--- src/rtl/updown_code_counter.sv ---
`default_nettype none
// ============================================================================
// Module  : updown_code_counter
// Brief   : Up/down modulo counter with binary, Gray and one-hot outputs.
// Revision: 1.0
// ============================================================================
module updown_code_counter #(
  parameter int WIDTH   = 3,
  parameter int MODULUS = 8
) (
  input  logic               clk_i,
  input  logic               rst_ni,
  input  logic               en_i,
  input  logic               dir_i,
  input  logic               sat_i,
  input  logic               load_i,
  input  logic [WIDTH-1:0]   load_val_i,
  output logic [WIDTH-1:0]   bin_out_o,
  output logic [WIDTH-1:0]   gray_out_o,
  output logic [MODULUS-1:0] onehot_out_o,
  output logic               tc_o,
  output logic               wrap_o
);

  localparam logic [WIDTH-1:0] C_MAX_CNT = WIDTH'(MODULUS - 1);

  if (MODULUS < 2 || MODULUS > 2**WIDTH) begin : g_bad_modulus
    $error("updown_code_counter: MODULUS must satisfy 2 <= MODULUS <= 2**WIDTH");
  end

  logic [WIDTH-1:0] cnt_q, cnt_d;
  logic             wrap_q, wrap_d;
  logic [WIDTH-1:0] load_clamped;

  // A full-range modulus cannot receive an out-of-range load value.
  if (MODULUS == 2**WIDTH) begin : g_clamp_none
    assign load_clamped = load_val_i;
  end else begin : g_clamp
    assign load_clamped = (load_val_i > C_MAX_CNT) ? C_MAX_CNT : load_val_i;
  end

  always_comb begin
    cnt_d  = cnt_q;
    wrap_d = 1'b0;
    if (load_i) begin
      cnt_d = load_clamped;
    end else if (en_i) begin
      if (dir_i) begin
        if (cnt_q != C_MAX_CNT) begin
          cnt_d = cnt_q + WIDTH'(1);
        end else if (!sat_i) begin
          cnt_d  = '0;
          wrap_d = 1'b1;
        end
      end else begin
        if (cnt_q != '0) begin
          cnt_d = cnt_q - WIDTH'(1);
        end else if (!sat_i) begin
          cnt_d  = C_MAX_CNT;
          wrap_d = 1'b1;
        end
      end
    end
  end

  always_ff @(posedge clk_i or negedge rst_ni) begin
    if (!rst_ni) begin
      cnt_q  <= '0;
      wrap_q <= 1'b0;
    end else begin
      cnt_q  <= cnt_d;
      wrap_q <= wrap_d;
    end
  end

  always_comb begin
    onehot_out_o = '0;
    for (int i = 0; i < MODULUS; i++) begin
      onehot_out_o[i] = (cnt_q == WIDTH'(i));
    end
  end

  assign bin_out_o  = cnt_q;
  assign gray_out_o = cnt_q ^ (cnt_q >> 1);
  assign tc_o       = (dir_i && (cnt_q == C_MAX_CNT)) || (!dir_i && (cnt_q == '0));
  assign wrap_o     = wrap_q;

endmodule
`default_nettype wire

--- config.mk ---
export PLATFORM = ihp-sg13g2
export DESIGN_NAME = updown_code_counter
export DESIGN_NICKNAME = d
export VERILOG_FILES = /design/src/rtl/updown_code_counter.sv
export SDC_FILE = /design/constraint.sdc
export NUM_CORES = 1
export LEC_CHECK = 0
export BUFFER_PORTS_ARGS = -buffer_cell sg13g2_buf_2
export CAP_MARGIN = 20
export CORE_AREA = 18 18 81 84
export CTS_BUF_LIST = sg13g2_buf_4 sg13g2_buf_8 sg13g2_buf_16
export DETAILED_ROUTE_END_ITERATION = 10
export DIE_AREA = 0 0 99 102
export PLACE_DENSITY_LB_ADDON = 0.2
export SLEW_MARGIN = 20
export SYNTH_ARGS = -nofsm -noshare
export SYNTH_HDL_FRONTEND = slang
export SYNTH_SLANG_ARGS = --single-unit
export TNS_END_PERCENT = 1
--- constraint.sdc ---
create_clock -name clk_i -period 1.4 [get_ports clk_i]
set_input_delay 0.07 -clock clk_i [delete_from_list [all_inputs] [get_ports clk_i]]
set_output_delay 0.07 -clock clk_i [all_outputs]
set_load 0.03 [all_outputs]
--- ihp-sg13g2_excerpts/config.mk ---
# Excerpt of ihp-sg13g2/config.mk
# The design's config.mk overrides what is set with ?=.
export DONT_USE_CELLS += \
sg13g2_lgcp_1 \
sg13g2_sighold \
sg13g2_slgcp_1 \
sg13g2_dfrbp_2
export IO_PLACER_V ?= Metal2
export IO_PLACER_H ?= Metal3
export MIN_ROUTING_LAYER    ?= Metal2
export MAX_ROUTING_LAYER    ?= Metal5
--- ihp-sg13g2_excerpts/tech.lef ---
# Excerpt of ihp-sg13g2/lef/sg13g2_tech.lef
LAYER Metal1
  TYPE ROUTING ;
  DIRECTION HORIZONTAL ;
  PITCH 0.42 ;
  WIDTH 0.16 ;
END Metal1
LAYER Metal2
  TYPE ROUTING ;
  DIRECTION VERTICAL ;
  PITCH 0.48 ;
  WIDTH 0.20 ;
END Metal2
LAYER Metal3
  TYPE ROUTING ;
  DIRECTION HORIZONTAL ;
  PITCH 0.42 ;
  WIDTH 0.20 ;
END Metal3
LAYER Metal4
  TYPE ROUTING ;
  DIRECTION VERTICAL ;
  PITCH 0.48 ;
  WIDTH 0.20 ;
END Metal4
LAYER Metal5
  TYPE ROUTING ;
  DIRECTION HORIZONTAL ;
  PITCH 0.42 ;
  WIDTH 0.20 ;
END Metal5
# Excerpt of ihp-sg13g2/lef/sg13g2_stdcell.lef
SITE CoreSite
  CLASS CORE ;
  SIZE 0.48 BY 3.78 ;
END CoreSite
--- ihp-sg13g2_excerpts/setRC.tcl ---
# Excerpt of ihp-sg13g2/setRC.tcl
# Resistance in kohm and capacitance in pF, per um of wire. Final timing uses extracted values instead.
set_layer_rc -layer Metal2 -resistance 2.53519E-03 -capacitance 1.69121E-04
set_layer_rc -layer Metal3 -resistance 1.54329E-03 -capacitance 1.82832E-04
set_layer_rc -layer Metal4 -resistance 6.31424E-04 -capacitance 1.66454E-04
set_layer_rc -layer Metal5 -resistance 6.84051E-04 -capacitance 8.57431E-05
set_wire_rc -signal -resistance 2.07259E-03 -capacitance 1.73072E-04
set_wire_rc -clock -resistance 2.48603E-03 -capacitance 1.44812E-04
--- ihp-sg13g2_excerpts/cells.lib ---
/* An excerpt, not the whole library; the values are those that the flow read. Cells: for some kinds
   of gate, the type with the most total area after synthesis (run 1). It also covers part of the
   worst setup path after synthesis (run 1). Some of that path's arcs have their delay table, in
   full. Other cells, attributes and tables are omitted. */
/* ihp-sg13g2/lib/sg13g2_stdcell_typ_1p20V_25C.lib */
library (sg13g2_stdcell_typ_1p20V_25C) {
  delay_model : table_lookup;
  capacitive_load_unit (1,pf);
  leakage_power_unit : "1pW";
  time_unit : "1ns";
  voltage_unit : "1V";
  nom_temperature : 25;
  nom_voltage : 1.2;
  operating_conditions (sg13g2_stdcell_typ_1p20V_25C) {
    process : 1;
    temperature : 25;
    voltage : 1.2;
  }
  lu_table_template (TIMING_DELAY_7x7ds1) {
    variable_1 : input_net_transition;
    variable_2 : total_output_net_capacitance;
  }
  cell (sg13g2_buf_8) {
    area : 23.5872;
    cell_leakage_power : 692.69;
    pin (X) {
      direction : "output";
      function : "A";
      max_capacitance : 2.4;
    }
    pin (A) {
      direction : "input";
      capacitance : 0.00856578;
    }
  }
  cell (sg13g2_dfrbpq_1) {
    area : 48.9888;
    cell_leakage_power : 510.516;
    pin (Q) {
      direction : "output";
      function : "IQ";
      max_capacitance : 0.3;
      timing () {
        related_pin : "CLK";
        timing_sense : non_unate;
        timing_type : rising_edge;
        cell_rise (TIMING_DELAY_7x7ds1) {
          index_1 ("0.0186, 0.0966, 0.174, 0.3294, 0.6408, 1.263, 2.5074");
          index_2 ("0.001, 0.0234, 0.039, 0.0648, 0.108, 0.18, 0.3");
          values ( \
            "0.156312, 0.221556, 0.264872, 0.336742, 0.456284, 0.655461, 0.98727", \
            "0.193883, 0.259702, 0.303134, 0.374646, 0.494267, 0.693571, 1.02603", \
            "0.219552, 0.28525, 0.328671, 0.400172, 0.519756, 0.718981, 1.05283", \
            "0.258003, 0.323679, 0.367198, 0.438686, 0.558207, 0.75734, 1.0894", \
            "0.313349, 0.378983, 0.422406, 0.494019, 0.613563, 0.812697, 1.14462", \
            "0.389671, 0.455303, 0.498808, 0.570266, 0.689911, 0.889149, 1.22102", \
            "0.492522, 0.55849, 0.601935, 0.673454, 0.793027, 0.992345, 1.32417" \
          );
        }
      }
    }
    pin (CLK) {
      direction : "input";
      capacitance : 0.00276968;
    }
    pin (D) {
      direction : "input";
      capacitance : 0.00141962;
    }
    pin (RESET_B) {
      direction : "input";
      capacitance : 0.00508666;
    }
    ff (IQ,IQN) {
      clear : "RESET_B'";
      clocked_on : "CLK";
      next_state : "D";
    }
  }
  cell (sg13g2_nor3_1) {
    area : 9.072;
    cell_leakage_power : 95.0841;
    pin (Y) {
      direction : "output";
      function : "!(A+B+C)";
      max_capacitance : 0.3;
    }
    pin (A) {
      direction : "input";
      capacitance : 0.00301098;
    }
    pin (B) {
      direction : "input";
      capacitance : 0.00302226;
    }
    pin (C) {
      direction : "input";
      capacitance : 0.00289876;
    }
  }
  cell (sg13g2_o21ai_1) {
    area : 9.072;
    pin (Y) {
      direction : "output";
      function : "!((A1+A2)*B1)";
      max_capacitance : 0.3;
      timing () {
        related_pin : "A1";
        timing_sense : negative_unate;
        timing_type : combinational;
        cell_fall (TIMING_DELAY_7x7ds1) {
          index_1 ("0.0186, 0.0966, 0.174, 0.3294, 0.6408, 1.263, 2.5074");
          index_2 ("0.001, 0.0234, 0.039, 0.0648, 0.108, 0.18, 0.3");
          values ( \
            "0.0463427, 0.141384, 0.206096, 0.312835, 0.491527, 0.788969, 1.28459", \
            "0.0732122, 0.176555, 0.241735, 0.348663, 0.527427, 0.824863, 1.32033", \
            "0.089886, 0.206298, 0.274053, 0.382101, 0.560917, 0.858647, 1.35448", \
            "0.11147, 0.254549, 0.329951, 0.444608, 0.626838, 0.925009, 1.42063", \
            "0.137592, 0.328458, 0.419869, 0.550991, 0.749079, 1.05726, 1.55546", \
            "0.166737, 0.433131, 0.552685, 0.716619, 0.949946, 1.29328, 1.81636", \
            "0.199399, 0.565233, 0.732938, 0.954609, 1.25187, 1.66783, 2.264" \
          );
        }
      }
    }
    pin (A1) {
      direction : "input";
      capacitance : 0.00337155;
    }
    pin (A2) {
      direction : "input";
      capacitance : 0.0033406;
    }
    pin (B1) {
      direction : "input";
      capacitance : 0.00320963;
    }
  }
}
* Yosys cells after proc, flatten, opt, wreduce, memory -nomap -nowiden
Index checks and enable logic that the tools add are counted.
Storage, ports and cells: memories kept 0, latch bits 0, bits of input ports 9, flip-flop bits (word level) 4, output and inout bits 16, memory bits (writable) 0, bits in read-only memories 0, word-level logic and storage cells 36
Cells by class: bitwise gates (word level) 1, shifts and indexed selects 0, multiplexer cells 13, reductions and logical operators 8, order comparisons 0, eq/ne operators 10, $add $sub $neg 2, multipliers 0, divide/modulo/power cells 0
Operators by type and width (number):
- 2-to-1 mux 3 bit | 7
- == test 3 bit (second input constant) | 4
- inequality test 4 x 2 -> 1 bit (second input constant) | 2
- == test 3 x 2 -> 1 bit (second input constant) | 2
- 2-to-1 mux 1 bit | 6
- adder 3 x 1 -> 3 bit (second input constant) | 1
- == test 3 x 1 -> 1 bit (second input constant) | 1
- zero test 3 bit | 1
- inequality test 3 bit (second input constant) | 1
- AND reduction 3 bit | 1
- nonzero test 3 bit | 1
- subtractor 3 x 1 -> 3 bit (second input constant) | 1
- bitwise XOR 3 x 2 -> 3 bit | 1
- logical AND 1 bit | 2
- nonzero test 2 bit | 1
- zero test 1 bit | 1
- logical OR 1 bit | 1

* Longest topological paths before layout
Gate-level depths: netlist (run 1).
word-level depth 5, mapped depth 5, gate-level depth less buffers 4

* Worst setup path before layout (run 1)
No wires, ideal clock.
path kind reg2reg, from register cnt_q[2], in the netlist bin_out_o[2], to register cnt_q[2], in the netlist bin_out_o[2], stages on the path, launching flop included 6, slack 0.428 ns, required time 1.279 ns, data arrival time 0.850 ns, library setup time 0.121 ns, clock period less this slack 0.972 ns, buffers on the path 1, cells stage by stage dfrbpq_1 > buf_16 > and4_1 > o21ai_1 > nand2b_1 > nand4_1
Between the ends: longest elaborated chain between the ends 5, elaborated cells between the ends (all ways) 12, those cells by class 2 x add/sub; 3 x eq/ne; 5 x mux; 2 x reduce/logical
Ends and longest elaborated chain:
- start: declaration | line 31 | logic [WIDTH-1:0] cnt_q, cnt_d;
- start signal: assignment | line 71 | cnt_q <= cnt_d;
- subtractor 3 x 1 -> 3 bit, or another cell as far along | line 57 | cnt_d = cnt_q - WIDTH'(1);
- 2-to-1 mux 3 bit, on equally long branches | line 56, 49
- 2-to-1 mux 3 bit | line 48 | if (dir_i) begin
- 2-to-1 mux 3 bit | line 47 | end else if (en_i) begin
- 2-to-1 mux 3 bit | line 45 | if (load_i) begin
Parallel ways exist; a longest one is shown, timed or not. The select of a mux whose other input is x is not followed. A chain may end at the register's enable or synchronous reset.

* Worst setup path in the final report (run 1)
from register cnt_q[1], in the netlist bin_out_o[1], to output onehot_out_o[7]
Between the ends: longest elaborated chain between the ends 1
Ends and longest elaborated chain:
- == test 3 bit | line 79 | onehot_out_o[i] = (cnt_q == WIDTH'(i));
- end: declaration | line 20 | output logic [MODULUS-1:0] onehot_out_o,
Every way passes these cells.

* The excerpt's cells in the synthesized netlist (run 1)
Cells by type:
- dfrbpq_1 | number 4, area of all instances 196.0 µm²
- nor3_1 | number 10, area of all instances 90.7 µm²
- buf_8 | number 3, area of all instances 70.8 µm²
- o21ai_1 | number 2, area of all instances 18.1 µm²
- other types (18) | number 33, area of all instances 352.0 µm²
- all cells | number 52, area of all instances 727.5 µm²

* Cell delays on the worst setup path before layout (run 1)
No wires, ideal clock.
Launch: path kind reg2reg, launch clock arrival 0.0000 ns
Arc by arc:
- dfrbpq_1 | pins CLK->Q, edge in and out rise->rise, slew at the input 0.0000 ns, output load 0.0496 pF, cell delay 0.2854 ns
- buf_16 | pins A->X, edge in and out rise->rise, slew at the input 0.2082 ns, output load 0.0313 pF, cell delay 0.1322 ns
- and4_1 | pins C->X, edge in and out rise->rise, slew at the input 0.0308 ns, output load 0.0059 pF, cell delay 0.1584 ns
- o21ai_1 | pins A1->Y, edge in and out rise->fall, slew at the input 0.0522 ns, output load 0.0107 pF, cell delay 0.1008 ns
- nand2b_1 | pins A_N->Y, edge in and out fall->fall, slew at the input 0.0838 ns, output load 0.0086 pF, cell delay 0.1223 ns
- nand4_1 | pins B->Y, edge in and out fall->rise, slew at the input 0.0699 ns, output load 0.0014 pF, cell delay 0.0514 ns
End of the path: data arrival time 0.8505 ns, required time 1.2789 ns, slack 0.4284 ns

==> results of run 1 <==
## cell families after synthesis
logic type / share of synthesized area
AND/OR/NAND/NOR: 0.392
buffers and inverters: 0.207
flip-flops: 0.269
AO/OA/AOI/OAI: 0.0723
XOR/XNOR: 0.0599
## per-stage QoR
stage	power [uW]	cells	cell area, sq um	hold WS (ns)	utilization
after floorplan	374	52	728	0.167	-
after global placement	421	76	858	0.271	0.214
after detailed placement	418	76	858	0.269	0.214
after CTS	531	79	902	0.105	0.225
after global routing	559	79	902	0.113	0.225
final	523	79	902	0.110	0.225
## path summary, 6_finish.rpt
| kind | startpoint | to | slack [ns] |
|---|---|---|---|
| min reg2reg | bin_out_o[0] | bin_out_o[0] | 0.46 |
| max reg2reg | bin_out_o[1] | bin_out_o[2] | 0.42 |
| min | sat_i | wrap_o | 0.11 |
| max in group asynchronous | rst_ni | bin_out_o[1] | 1.26 |
| max | bin_out_o[1] | onehot_out_o[7] | 0.33 |
| min in group asynchronous | rst_ni | wrap_o | 0.12 |
## cells in the mapped netlist, drive strengths merged
| master | count |
|---|---|
| nor3 | 10 |
| buf | 5 |
| inv | 5 |
| dfrbpq | 4 |
| nand3 | 4 |
| nor2 | 4 |
| nand2b | 3 |
| xor2 | 3 |
| nand2 | 2 |
| nor4 | 2 |
| o21ai | 2 |
| or2 | 2 |
| a21oi | 1 |
| a221oi | 1 |
| a22oi | 1 |
| and2 | 1 |
| and4 | 1 |
| nand4 | 1 |
## power breakdown
| group | total (uW) | internal, uW | switching, uW |
|---|---|---|---|
| sequential | 182 | 172 | 9.82 |
| clock | 110 | 77.7 | 32.3 |
| combinational | 230 | 81.2 | 149 |
## cell type report
class                   instances  area [sq um]
inverters                       5          27.2
repair buffers                 29           254
flip-flops and latches          4           196
clock buffers                   3          43.5
fillers                       303          3110
multi-input cells              38           381
## layer usage
layer / vias up / track usage / share of wire
Metal2: 186 / 0.0574 / 0.52
Metal3: 0 / 0.0505 / 0.48
Metal1: 238 / - / -
Metal4: 0 / 0 / 0
Metal5: - / 0 / 0
## state kept, by name, summed over array words and instances (netlist names)
signal,flops
bin_out_o,3
wrap_o,1
## worst reg2reg max path, stage by stage, from the launching register on
cell             delay, ns
sg13g2_dfrbpq_1       0.19
sg13g2_buf_1          0.17
sg13g2_buf_1          0.14
sg13g2_nand3_1        0.09
sg13g2_o21ai_1        0.07
sg13g2_nand2b_1       0.10
sg13g2_nand4_1        0.10
==> impl_metrics.prom, run 1 <==
# TYPE chip_impl_metric gauge
chip_impl_metric{name="post-cts-setup-buffers",unit=""} 0
chip_impl_metric{name="route.antenna.remaining_nets",unit=""} 0
chip_impl_metric{name="globalRoute.totalOverflow",unit=""} 0
chip_impl_metric{name="clkSinkCount",unit=""} 4
chip_impl_metric{name="h-tree-depth",unit=""} 1
chip_impl_metric{name="die_area",unit="sq mm"} 0.0101
chip_impl_metric{name="routed_wire_length",unit="microns"} 1820
chip_impl_metric{name="total_metal4_wirelength_after_detailed_routing",unit="microns"} 0
chip_impl_metric{name="wire_length_of_the_first_global_routing_pass",unit="microns"} 2910
chip_impl_metric{name="average_detailed_routed_wire_length_per_instance",unit="microns"} 23.1
chip_impl_info{name="cp-end-kind",value="output pin"} 1
chip_impl_info{name="crit_top_cell",value="sg13g2_buf_1"} 1
chip_impl_metric{name="postSynthRegisterBits",unit=""} 4
chip_impl_metric{name="antenna_cells",unit=""} 0
chip_impl_metric{name="place_congestion",unit=""} 0.466
chip_impl_metric{name="vias_per_cell",unit=""} 5.37
chip_impl_metric{name="critical_path_required",unit="ns"} 1.33
chip_impl_metric{name="finalWorstPathRequiredPeriod",unit="ns"} 1.07
chip_impl_metric{name="clock_latency_reported_for_the_late_side_of_the_worst_skew_pair",unit="ns"} 0.15
chip_impl_metric{name="grt_usage",unit=""} 0.0269
chip_impl_metric{name="final-max-slew-violation-count",unit=""} 0
chip_impl_info{name="tritoncts_clock_tree",value="built"} 1
chip_impl_metric{name="detailroute.via_count",unit=""} 424
chip_impl_metric{name="drcViolationCount",unit=""} 0
chip_impl_metric{name="power_density",unit="mW/mm^2"} 580
chip_impl_metric{name="timing.final.hold_violations",unit=""} 0
chip_impl_info{name="most-common-layout-cells",value="sg13g2_buf_2 (24), sg13g2_nor3_1 (10), sg13g2_inv_1 (5), sg13g2_buf_1 (5)"} 1
chip_impl_metric{name="yosys_warnings",unit=""} 1
chip_impl_metric{name="drt-metal2-wl",unit="microns"} 951
chip_impl_metric{name="std_cell_rows",unit=""} 17
chip_impl_metric{name="final.period_utilization",unit=""} 0.763
chip_impl_info{name="delay_heaviest_family_cp",value="buffers and inverters"} 1
chip_impl_metric{name="crit_arrival",unit="ns"} 1.00
chip_impl_metric{name="final_layout_size_suffix_gt1_frac",unit=""} 0.367
chip_impl_metric{name="finalSetupViolCount",unit=""} 0
chip_impl_metric{name="dp_hpwl",unit="microns"} 1560
chip_impl_metric{name="r2r.worst_path.cells",unit=""} 6
chip_impl_metric{name="syn_nets",unit=""} 61
chip_impl_metric{name="synthesis.area_per_instance",unit="sq um"} 14.0
chip_impl_metric{name="drt-pass1-iter-count",unit=""} 2
chip_impl_metric{name="cts-root-to-sink-buffers",unit=""} 2
chip_impl_metric{name="ctsResizeCount",unit=""} 0
chip_impl_metric{name="detail_route.iter0.violations",unit=""} 33
chip_impl_info{name="setup.worst_path.start_class",value="flop"} 1
chip_impl_metric{name="io-pin-count",unit=""} 25
chip_impl_info{name="critical_path.slowest_cell",value="sg13g2_dfrbpq_1"} 1
chip_impl_info{name="layout_commonest_cell",value="sg13g2_buf_2"} 1
chip_impl_metric{name="synthDominantCellAreaShare",unit=""} 0.269
chip_impl_info{name="path_cells",value="buf_1, buf_1, inv_1, nor3_1, buf_2"} 1
chip_impl_metric{name="wl_metal3",unit="microns"} 870
chip_impl_metric{name="max_stage_delay_on_crit_path",unit="ns"} 0.19
chip_impl_metric{name="flow.area_growth_from_synthesis",unit="%"} 23.9
chip_impl_info{name="min_path_type",value="input pin to flop"} 1
chip_impl_metric{name="initial_utilization",unit=""} 0.181
chip_impl_metric{name="path_max_fanout",unit=""} 7
chip_impl_metric{name="nNetsFinal",unit=""} 90
chip_impl_metric{name="die_height",unit="microns"} 102
chip_impl_metric{name="floorplan.core_area",unit="sq mm"} 0.00401
chip_impl_metric{name="syn_inst",unit=""} 52
chip_impl_metric{name="worst_ir_drop_vdd",unit="uV"} 2860
chip_impl_metric{name="worst-path-buf-inv",unit=""} 4
chip_impl_metric{name="cts_inserted_buffers",unit=""} 3
chip_impl_metric{name="cts.reportedPaths.clkPinSlew",unit="ns"} 0.03
chip_impl_info{name="grt_setup_unrepaired",value="false"} 1
chip_impl_info{name="cts.root.buffer_cell",value="sg13g2_buf_4"} 1
chip_impl_info{name="run_status",value="complete, no violations"} 1
chip_impl_metric{name="worst_pin_slew",unit="ns"} 0.199
chip_impl_metric{name="power_leakage",unit="uW"} 0.195
chip_impl_metric{name="postLayoutSetupSlackWorst",unit="ns"} 0.332
chip_impl_metric{name="grt_antenna_before_repair",unit=""} 0
chip_impl_metric{name="pre_cts_ws",unit="ns"} 0.403
chip_impl_metric{name="number_of_buffers_added_on_ports",unit=""} 24
chip_impl_metric{name="cts_hold_repair.buffers",unit=""} 0
chip_impl_metric{name="fanout_violations",unit=""} 0
chip_impl_metric{name="hold_path_depth",unit=""} 3
chip_impl_metric{name="maxSlewHeadroom",unit=""} 0.921
chip_impl_info{name="synth_top_cells_by_area",value="sg13g2_dfrbpq_1 (27%), sg13g2_nor3_1 (12%), sg13g2_buf_8 (9.7%)"} 1
chip_impl_metric{name="max_cap_violations",unit=""} 0
chip_impl_metric{name="tap-cell-count",unit=""} 0
chip_impl_metric{name="setup_tns",unit="ns"} 0
chip_impl_metric{name="number_of_global_route_vias_before_repair",unit=""} 481
chip_impl_metric{name="ys_types",unit=""} 22
chip_impl_metric{name="post_synth_instance_area",unit="sq um"} 728
chip_impl_metric{name="maxClockFrequency",unit="MHz"} 936
chip_impl_metric{name="synth.yosys.seq_area_share",unit=""} 0.269
chip_impl_metric{name="worstSetupPathDepth",unit=""} 5
chip_impl_info{name="critPathKind",value="flop to output pin"} 1
chip_impl_metric{name="finClkSkew",unit="ns"} 0.00181
chip_impl_metric{name="grt_max_degree",unit=""} 9
chip_impl_metric{name="floorplan.die.width",unit="microns"} 99
chip_impl_info{name="yosysTopAreaCell",value="sg13g2_dfrbpq_1"} 1
No activity file was read; power rests on OpenSTA's default activity.
==> run 2, diff against run 1 <==
==> constraint.sdc (replaced) <==
create_clock -name clk_i -period 1 [get_ports clk_i]
set_input_delay 0.05 -clock clk_i [delete_from_list [all_inputs] [get_ports clk_i]]
set_output_delay 0.05 -clock clk_i [all_outputs]
set_load 0.03 [all_outputs]
==> run 2 against run 1 <==
  * Non-clock buffer count rose by 2
  * Sequential share of layout area fell by 0.58 points
  * Register-to-register slack got worse by 0.30 ns
  * Clock skew decreased by 0.0014 ns
  * Final area rose by 4.6%
==> impl_metrics.prom, run 2 (synthesis gave the netlist of run 1 again) <==
# TYPE chip_impl_metric gauge
chip_impl_info{name="run_status",value="complete, no violations"} 1
chip_impl_metric{name="fraction_of_power_spent_switching_nets",unit=""} 0.358
chip_impl_metric{name="floorplan.die.width",unit="microns"} 99
chip_impl_metric{name="critical_path_required",unit="ns"} 0.95
chip_impl_metric{name="h-tree-depth",unit=""} 1
chip_impl_metric{name="fanout_violations",unit=""} 0
chip_impl_info{name="path_cells",value="buf_4, inv_1, buf_1, nor3_1, buf_2"} 1
chip_impl_metric{name="drt-pass1-iter-count",unit=""} 4
chip_impl_metric{name="cts-root-to-sink-buffers",unit=""} 2
chip_impl_metric{name="grt_antenna_before_repair",unit=""} 0
chip_impl_metric{name="tap-cell-count",unit=""} 0
chip_impl_metric{name="pre_cts_ws",unit="ns"} 0.0840
chip_impl_metric{name="number_of_buffers_added_on_ports",unit=""} 24
chip_impl_metric{name="flow.area_growth_from_synthesis",unit="%"} 29.7
chip_impl_metric{name="largest_register_ffs",unit=""} 3
chip_impl_metric{name="io-pin-count",unit=""} 25
chip_impl_metric{name="fillers",unit=""} 303
chip_impl_metric{name="finClkSkew",unit="ns"} 0.000425
chip_impl_metric{name="max_stage_delay_on_crit_path",unit="ns"} 0.21
chip_impl_metric{name="detail_route.iter0.violations",unit=""} 49
chip_impl_metric{name="pwr-share-comb",unit=""} 0.444
chip_impl_metric{name="globalRoute.totalOverflow",unit=""} 0
chip_impl_metric{name="worst-path-buf-inv",unit=""} 4
chip_impl_info{name="critPathKind",value="flop to output pin"} 1
chip_impl_metric{name="instances_no_fill",unit=""} 81
chip_impl_metric{name="dpl.cell_count",unit=""} 78
chip_impl_metric{name="die_area",unit="sq mm"} 0.0101
chip_impl_metric{name="die_height",unit="microns"} 102
chip_impl_info{name="setup.worst_path.start_class",value="flop"} 1
chip_impl_metric{name="grt_max_degree",unit=""} 9
chip_impl_metric{name="maxClockFrequency",unit="MHz"} 1100
chip_impl_metric{name="relative_contribution_of_sequential_cells_to_total_power",unit=""} 0.355
chip_impl_metric{name="clock_latency_reported_for_the_late_side_of_the_worst_skew_pair",unit="ns"} 0.15
chip_impl_metric{name="clkSinkCount",unit=""} 4
chip_impl_metric{name="detailroute.via_count",unit=""} 436
chip_impl_metric{name="route.antenna.remaining_nets",unit=""} 0
chip_impl_metric{name="initial_utilization",unit=""} 0.181
chip_impl_metric{name="worst_ir_drop_vdd",unit="uV"} 2100
chip_impl_metric{name="p_clk_frac",unit=""} 0.201
chip_impl_info{name="critical_path.slowest_cell",value="sg13g2_dfrbpq_2"} 1
chip_impl_metric{name="final.period_utilization",unit=""} 0.911
chip_impl_info{name="most-common-layout-cells",value="sg13g2_buf_2 (25), sg13g2_nor3_1 (8), sg13g2_inv_1 (5), sg13g2_buf_1 (5)"} 1
chip_impl_metric{name="drcViolationCount",unit=""} 0
chip_impl_metric{name="switchingPower",unit="uW"} 267
chip_impl_metric{name="p_int",unit="uW"} 480
chip_impl_metric{name="antenna_cells",unit=""} 0
chip_impl_metric{name="dp_hpwl",unit="microns"} 1560
chip_impl_metric{name="cts_inserted_buffers",unit=""} 3
chip_impl_metric{name="final-max-slew-violation-count",unit=""} 0
chip_impl_metric{name="crit_arrival",unit="ns"} 0.86
chip_impl_metric{name="max_cap_violations",unit=""} 0
chip_impl_metric{name="grt_usage",unit=""} 0.0250
chip_impl_info{name="layout_commonest_cell",value="sg13g2_buf_2"} 1
chip_impl_metric{name="number_of_global_route_vias_before_repair",unit=""} 461
chip_impl_metric{name="post-cts-setup-buffers",unit=""} 0
chip_impl_metric{name="cts.reportedPaths.clkPinSlew",unit="ns"} 0.03
chip_impl_metric{name="power.total",unit="uW"} 747
chip_impl_metric{name="maxSlewHeadroom",unit=""} 0.928
chip_impl_metric{name="final_layout_size_suffix_gt1_frac",unit=""} 0.432
chip_impl_metric{name="postLayoutSetupSlackWorst",unit="ns"} 0.0894
chip_impl_metric{name="worst_pin_slew",unit="ns"} 0.180
chip_impl_metric{name="routed_wire_length",unit="microns"} 1810
chip_impl_metric{name="timing.final.hold_violations",unit=""} 0
chip_impl_metric{name="power_density",unit="mW/mm^2"} 792
chip_impl_info{name="tritoncts_clock_tree",value="built"} 1
chip_impl_metric{name="finalSetupViolCount",unit=""} 0
chip_impl_info{name="cts.root.buffer_cell",value="sg13g2_buf_4"} 1
chip_impl_metric{name="vias_per_cell",unit=""} 5.38
chip_impl_metric{name="std_cell_rows",unit=""} 17
chip_impl_metric{name="path_max_fanout",unit=""} 7
chip_impl_metric{name="floorplan.core_area",unit="sq mm"} 0.00401
chip_impl_metric{name="finalWorstPathRequiredPeriod",unit="ns"} 0.911
chip_impl_metric{name="nNetsFinal",unit=""} 92
chip_impl_info{name="cp-end-kind",value="output pin"} 1
chip_impl_metric{name="wire_length_of_the_first_global_routing_pass",unit="microns"} 2690
chip_impl_info{name="delay_heaviest_family_cp",value="buffers and inverters"} 1
chip_impl_info{name="min_path_type",value="input pin to asynchronous set/reset pin"} 1
chip_impl_metric{name="average_detailed_routed_wire_length_per_instance",unit="microns"} 22.3
chip_impl_metric{name="power_leakage",unit="uW"} 0.193
chip_impl_metric{name="place_congestion",unit=""} 0.463
==> run 2: area by class of cell <==
| class | count | area [sq um] | area share |
|---|---|---|---|
| clock buffers | 3 | 43.5 | 0.0462 |
| flip-flops and latches | 4 | 200 | 0.212 |
| inverters | 5 | 27.2 | 0.0288 |
| multi-input cells | 38 | 396 | 0.419 |
| repair buffers | 31 | 278 | 0.294 |
==> run 2: repair_timing <==
item,4_1_cts,5_1_grt
hold buffers,0,0
gates resized for setup,0,6
setup endpoints to repair,0,7
==> run 2: path summary, 6_finish.rpt <==
kind / from / endpoint / slack, ns / cells after the start
max in group asynchronous: rst_ni / bin_out_o[2] / 0.88 / 1
worst min register to register: bin_out_o[0] / bin_out_o[0] / 0.45 / 3
worst max register to register: bin_out_o[1] / bin_out_o[2] / 0.12 / 4
min in group clk_i: sat_i / wrap_o / 0.10 / 3
worst max-delay path: bin_out_o[2] / onehot_out_o[7] / 0.09 / 5
worst min-delay path: rst_ni / bin_out_o[0] / 0.1 / 1
==> run 2: power by group through the flow <==
stage | sequential (uW) | clock, uW | combinational (uW)
2_1_floorplan | 276 | 0 | 248
3_3_place_gp | 264 | 0 | 333
3_5_place_dp | 265 | 0 | 328
4_1_cts | 263 | 153 | 330
5_1_grt | 270 | 163 | 360
6_report | 266 | 150 | 332
==> run 2: per-layer routing <==
| metal | track usage | vias up | wire (microns) |
|---|---|---|---|
| Metal5 | 0 | - | 0 |
| Metal4 | 0 | 0 | 31 |
| Metal3 | 0.0442 | 11 | 840 |
| Metal2 | 0.0569 | 184 | 938 |
| Metal1 | - | 241 | - |
==> run 2: through the flow <==
stage | hold WS [ns] | TNS [ns] | cell area (sq um) | util
finish | 0.0985 | 0 | 943 | 0.235
floorplan | 0.147 | 0 | 728 | -
global placement | 0.259 | 0 | 875 | 0.218
detailed placement | 0.256 | 0 | 875 | 0.218
CTS | 0.0949 | 0 | 918 | 0.229
global route | 0.0974 | -0.00991 | 943 | 0.235
==> run 3, diff against run 2 <==
==> constraint.sdc (replaced) <==
create_clock -name clk_i -period 0.8 [get_ports clk_i]
set_input_delay 0.04 -clock clk_i [delete_from_list [all_inputs] [get_ports clk_i]]
set_output_delay 0.04 -clock clk_i [all_outputs]
set_load 0.03 [all_outputs]
==> run 3 against run 2 <==
  * The flow now finishes with violations (negative setup slack)
  * Die area unchanged
  * Worst hold slack got worse by 0.019 ns
  * Register-to-register slack got worse by 0.17 ns
  * Setup slack got worse by 0.15 ns
  * Routed wire length increased by 9.0%
  * Global-route usage increased by 0.22 points
  * Utilization increased by 5.7 points
  * Clock skew increased by 0.0025 ns
  * Combinational power increased by 67%
  * Critical path depth unchanged
  * Largest cell class is now non-clock buffers
==> impl_metrics.prom, run 3 (synthesis gave the netlist of run 1 again) <==
# TYPE chip_impl_metric gauge
chip_impl_metric{name="cts-root-to-sink-buffers",unit=""} 2
chip_impl_metric{name="r2r.worst_path.cells",unit=""} 5
chip_impl_metric{name="relative_contribution_of_sequential_cells_to_total_power",unit=""} 0.307
chip_impl_metric{name="grt.metal2_usage",unit=""} 0.0625
chip_impl_info{name="violations",value="negative setup slack"} 1
chip_impl_info{name="most-common-layout-cells",value="sg13g2_buf_2 (25), sg13g2_buf_1 (13), sg13g2_nor3_2 (6), sg13g2_buf_8 (6)"} 1
chip_impl_metric{name="io-pin-count",unit=""} 25
chip_impl_metric{name="nNetsFinal",unit=""} 105
chip_impl_info{name="cts.root.buffer_cell",value="sg13g2_buf_4"} 1
chip_impl_metric{name="register_area",unit="sq um"} 201
chip_impl_metric{name="finalWorstPathRequiredPeriod",unit="ns"} 0.865
chip_impl_metric{name="max_cap_violations",unit=""} 0
chip_impl_metric{name="grt_usage",unit=""} 0.0272
chip_impl_metric{name="post-route-util",unit=""} 0.292
chip_impl_metric{name="clock_latency_reported_for_the_late_side_of_the_worst_skew_pair",unit="ns"} 0.16
chip_impl_metric{name="final_layout_size_suffix_gt1_frac",unit=""} 0.505
chip_impl_info{name="layout_commonest_cell",value="sg13g2_buf_2"} 1
chip_impl_info{name="tritoncts_clock_tree",value="built"} 1
chip_impl_metric{name="p_int",unit="uW"} 708
chip_impl_info{name="critPathKind",value="flop to output pin"} 1
chip_impl_metric{name="place_congestion",unit=""} 0.474
chip_impl_metric{name="floorplan.core_area",unit="sq mm"} 0.00401
chip_impl_metric{name="dp_hpwl",unit="microns"} 1580
chip_impl_metric{name="average_detailed_routed_wire_length_per_instance",unit="microns"} 20.8
chip_impl_metric{name="largest_register_ffs",unit=""} 3
chip_impl_metric{name="initial_utilization",unit=""} 0.181
chip_impl_metric{name="final.period_utilization",unit=""} 1.08
chip_impl_metric{name="path_max_fanout",unit=""} 5
chip_impl_metric{name="multiInputGateArea",unit="sq um"} 428
chip_impl_metric{name="cts_inserted_buffers",unit=""} 3
chip_impl_metric{name="finalSetupViolCount",unit=""} 10
chip_impl_metric{name="setup_slack_of_the_most_critical_reg_to_reg_path",unit="ns"} -0.05
chip_impl_metric{name="routed_wire_length",unit="microns"} 1970
chip_impl_metric{name="fraction_of_power_spent_switching_nets",unit=""} 0.350
chip_impl_metric{name="drt-pass1-iter-count",unit=""} 4
chip_impl_info{name="run_status",value="finished, violations left"} 1
chip_impl_metric{name="vias_per_cell",unit=""} 4.91
chip_impl_metric{name="postLayoutSetupSlackWorst",unit="ns"} -0.0649
chip_impl_metric{name="clkSinkCount",unit=""} 4
chip_impl_metric{name="instances_no_fill",unit=""} 95
chip_impl_metric{name="crit_arrival",unit="ns"} 0.82
chip_impl_metric{name="number_of_buffers_added_on_ports",unit=""} 24
chip_impl_metric{name="drcViolationCount",unit=""} 0
chip_impl_metric{name="floorplan.die.width",unit="microns"} 99
chip_impl_metric{name="worst_ir_drop_vdd",unit="uV"} 2690
chip_impl_metric{name="pwr-share-comb",unit=""} 0.510
chip_impl_metric{name="detailroute.via_count",unit=""} 466
chip_impl_metric{name="wire_length_of_the_first_global_routing_pass",unit="microns"} 3040
chip_impl_metric{name="globalRoute.totalOverflow",unit=""} 0
chip_impl_metric{name="detail_route.iter0.violations",unit=""} 56
chip_impl_info{name="crit-reg2reg-launch",value="bin_out_o[0]"} 1
chip_impl_info{name="global_route.peak_usage_layer",value="Metal2"} 1
chip_impl_metric{name="grt_max_degree",unit=""} 9
chip_impl_metric{name="die_area",unit="sq mm"} 0.0101
chip_impl_metric{name="worst_pin_slew",unit="ns"} 0.132
chip_impl_info{name="setup.worst_path.start_class",value="flop"} 1
chip_impl_metric{name="antenna_cells",unit=""} 0
chip_impl_info{name="min_path_type",value="input pin to asynchronous set/reset pin"} 1
chip_impl_info{name="grt_setup_unrepaired",value="true"} 1
chip_impl_metric{name="placement.cell_area",unit="sq um"} 934
chip_impl_metric{name="grt.metal3_usage",unit=""} 0.0476
chip_impl_metric{name="flow.area_growth_from_synthesis",unit="%"} 61.1
chip_impl_metric{name="design_area",unit="sq mm"} 0.00117
chip_impl_metric{name="die_height",unit="microns"} 102
chip_impl_metric{name="h-tree-depth",unit=""} 1
chip_impl_metric{name="fillers",unit=""} 288
chip_impl_info{name="cp-end-kind",value="output pin"} 1
chip_impl_metric{name="timing.final.hold_violations",unit=""} 0
chip_impl_metric{name="final-max-slew-violation-count",unit=""} 0
chip_impl_metric{name="route.antenna.remaining_nets",unit=""} 0
chip_impl_metric{name="maxSlewHeadroom",unit=""} 0.947
chip_impl_metric{name="grt_antenna_before_repair",unit=""} 0
chip_impl_metric{name="cts.reportedPaths.clkPinSlew",unit="ns"} 0.03
chip_impl_info{name="critical_r2r_capture",value="bin_out_o[2]"} 1
chip_impl_metric{name="p_clk_frac",unit=""} 0.184
chip_impl_metric{name="maxClockFrequency",unit="MHz"} 1160
chip_impl_metric{name="switchingPower",unit="uW"} 381
chip_impl_metric{name="std_cell_rows",unit=""} 17
chip_impl_metric{name="power_density",unit="mW/mm^2"} 929
chip_impl_metric{name="whs",unit="ns"} 0.0800
chip_impl_metric{name="tap-cell-count",unit=""} 0
chip_impl_metric{name="finClkSkew",unit="ns"} 0.00296
chip_impl_metric{name="critical_path_required",unit="ns"} 0.76
chip_impl_metric{name="dpl.cell_count",unit=""} 83
chip_impl_metric{name="fanout_violations",unit=""} 0
chip_impl_info{name="worstSetupEndpoint",value="onehot_out_o[0]"} 1
chip_impl_metric{name="power_leakage",unit="uW"} 0.183
chip_impl_metric{name="number_of_global_route_vias_before_repair",unit=""} 488
chip_impl_metric{name="groute.layer.metal4.usage",unit=""} 0
chip_impl_info{name="launch_point_of_the_critical_path",value="bin_out_o[0]"} 1
[run 3: how the worst min path moves through the flow]
stage | start | end | slack, ns | cells past startpoint
floorplan | rst_ni | wrap_o | 0.14 | 0
global placement | rst_ni | bin_out_o[1] | 0.24 | 1
detailed placement | rst_ni | wrap_o | 0.24 | 1
CTS | rst_ni | wrap_o | 0.08 | 1
global route | rst_ni | bin_out_o[1] | 0.08 | 1
finish | rst_ni | bin_out_o[1] | 0.08 | 1
[run 3: layer usage]
layer	wire (microns)	vias to the layer above
Metal1	-	267
Metal5	0	-
Metal2	1110	197
Metal4	9	0
Metal3	857	2
[run 3: worst max-delay path, stage by stage (launching register included)]
cell	delay (ns)
sg13g2_dfrbpq_2	0.21
sg13g2_buf_2	0.09
sg13g2_or2_1	0.11
sg13g2_buf_1	0.08
sg13g2_nor2_1	0.06
sg13g2_buf_2	0.12
[run 3: final cells by class]
class,count,area share
timing repair buffer,44,0.395
multi-input combinational,38,0.365
sequential,4,0.172
inverter,5,0.0263
clock inverter,1,0.00464
clock buffer,3,0.0372
[run 3: per-stage QoR]
| stage | total power [uW] | TNS [ns] | setup WS [ns] |
|---|---|---|---|
| 6_report | 1090 | -0.369 | -0.0649 |
| 5_1_grt | 1160 | -1.07 | -0.132 |
| 4_1_cts | 1070 | -0.402 | -0.0634 |
| 3_5_place_dp | 776 | -0.0542 | -0.0336 |
| 3_3_place_gp | 781 | -0.0383 | -0.0277 |
| 2_1_floorplan | 661 | -0.215 | -0.0661 |
[run 3: power groups by stage]
stage / registers, uW / clock network (uW) / logic [uW]
floorplan: 352 / 0 / 309
global placement: 337 / 0 / 444
detailed placement: 335 / 0 / 440
CTS: 333 / 207 / 526
global route: 338 / 228 / 598
finish: 334 / 200 / 555
[run 3: repair_timing]
item | 4_1_cts | 5_1_grt
hold buffers | 0 | 0
setup buffers | 6 | 3
endpoints found under the setup margin | 13 | 14
resized for setup | 13 | 8
pin swaps | 2 | 5
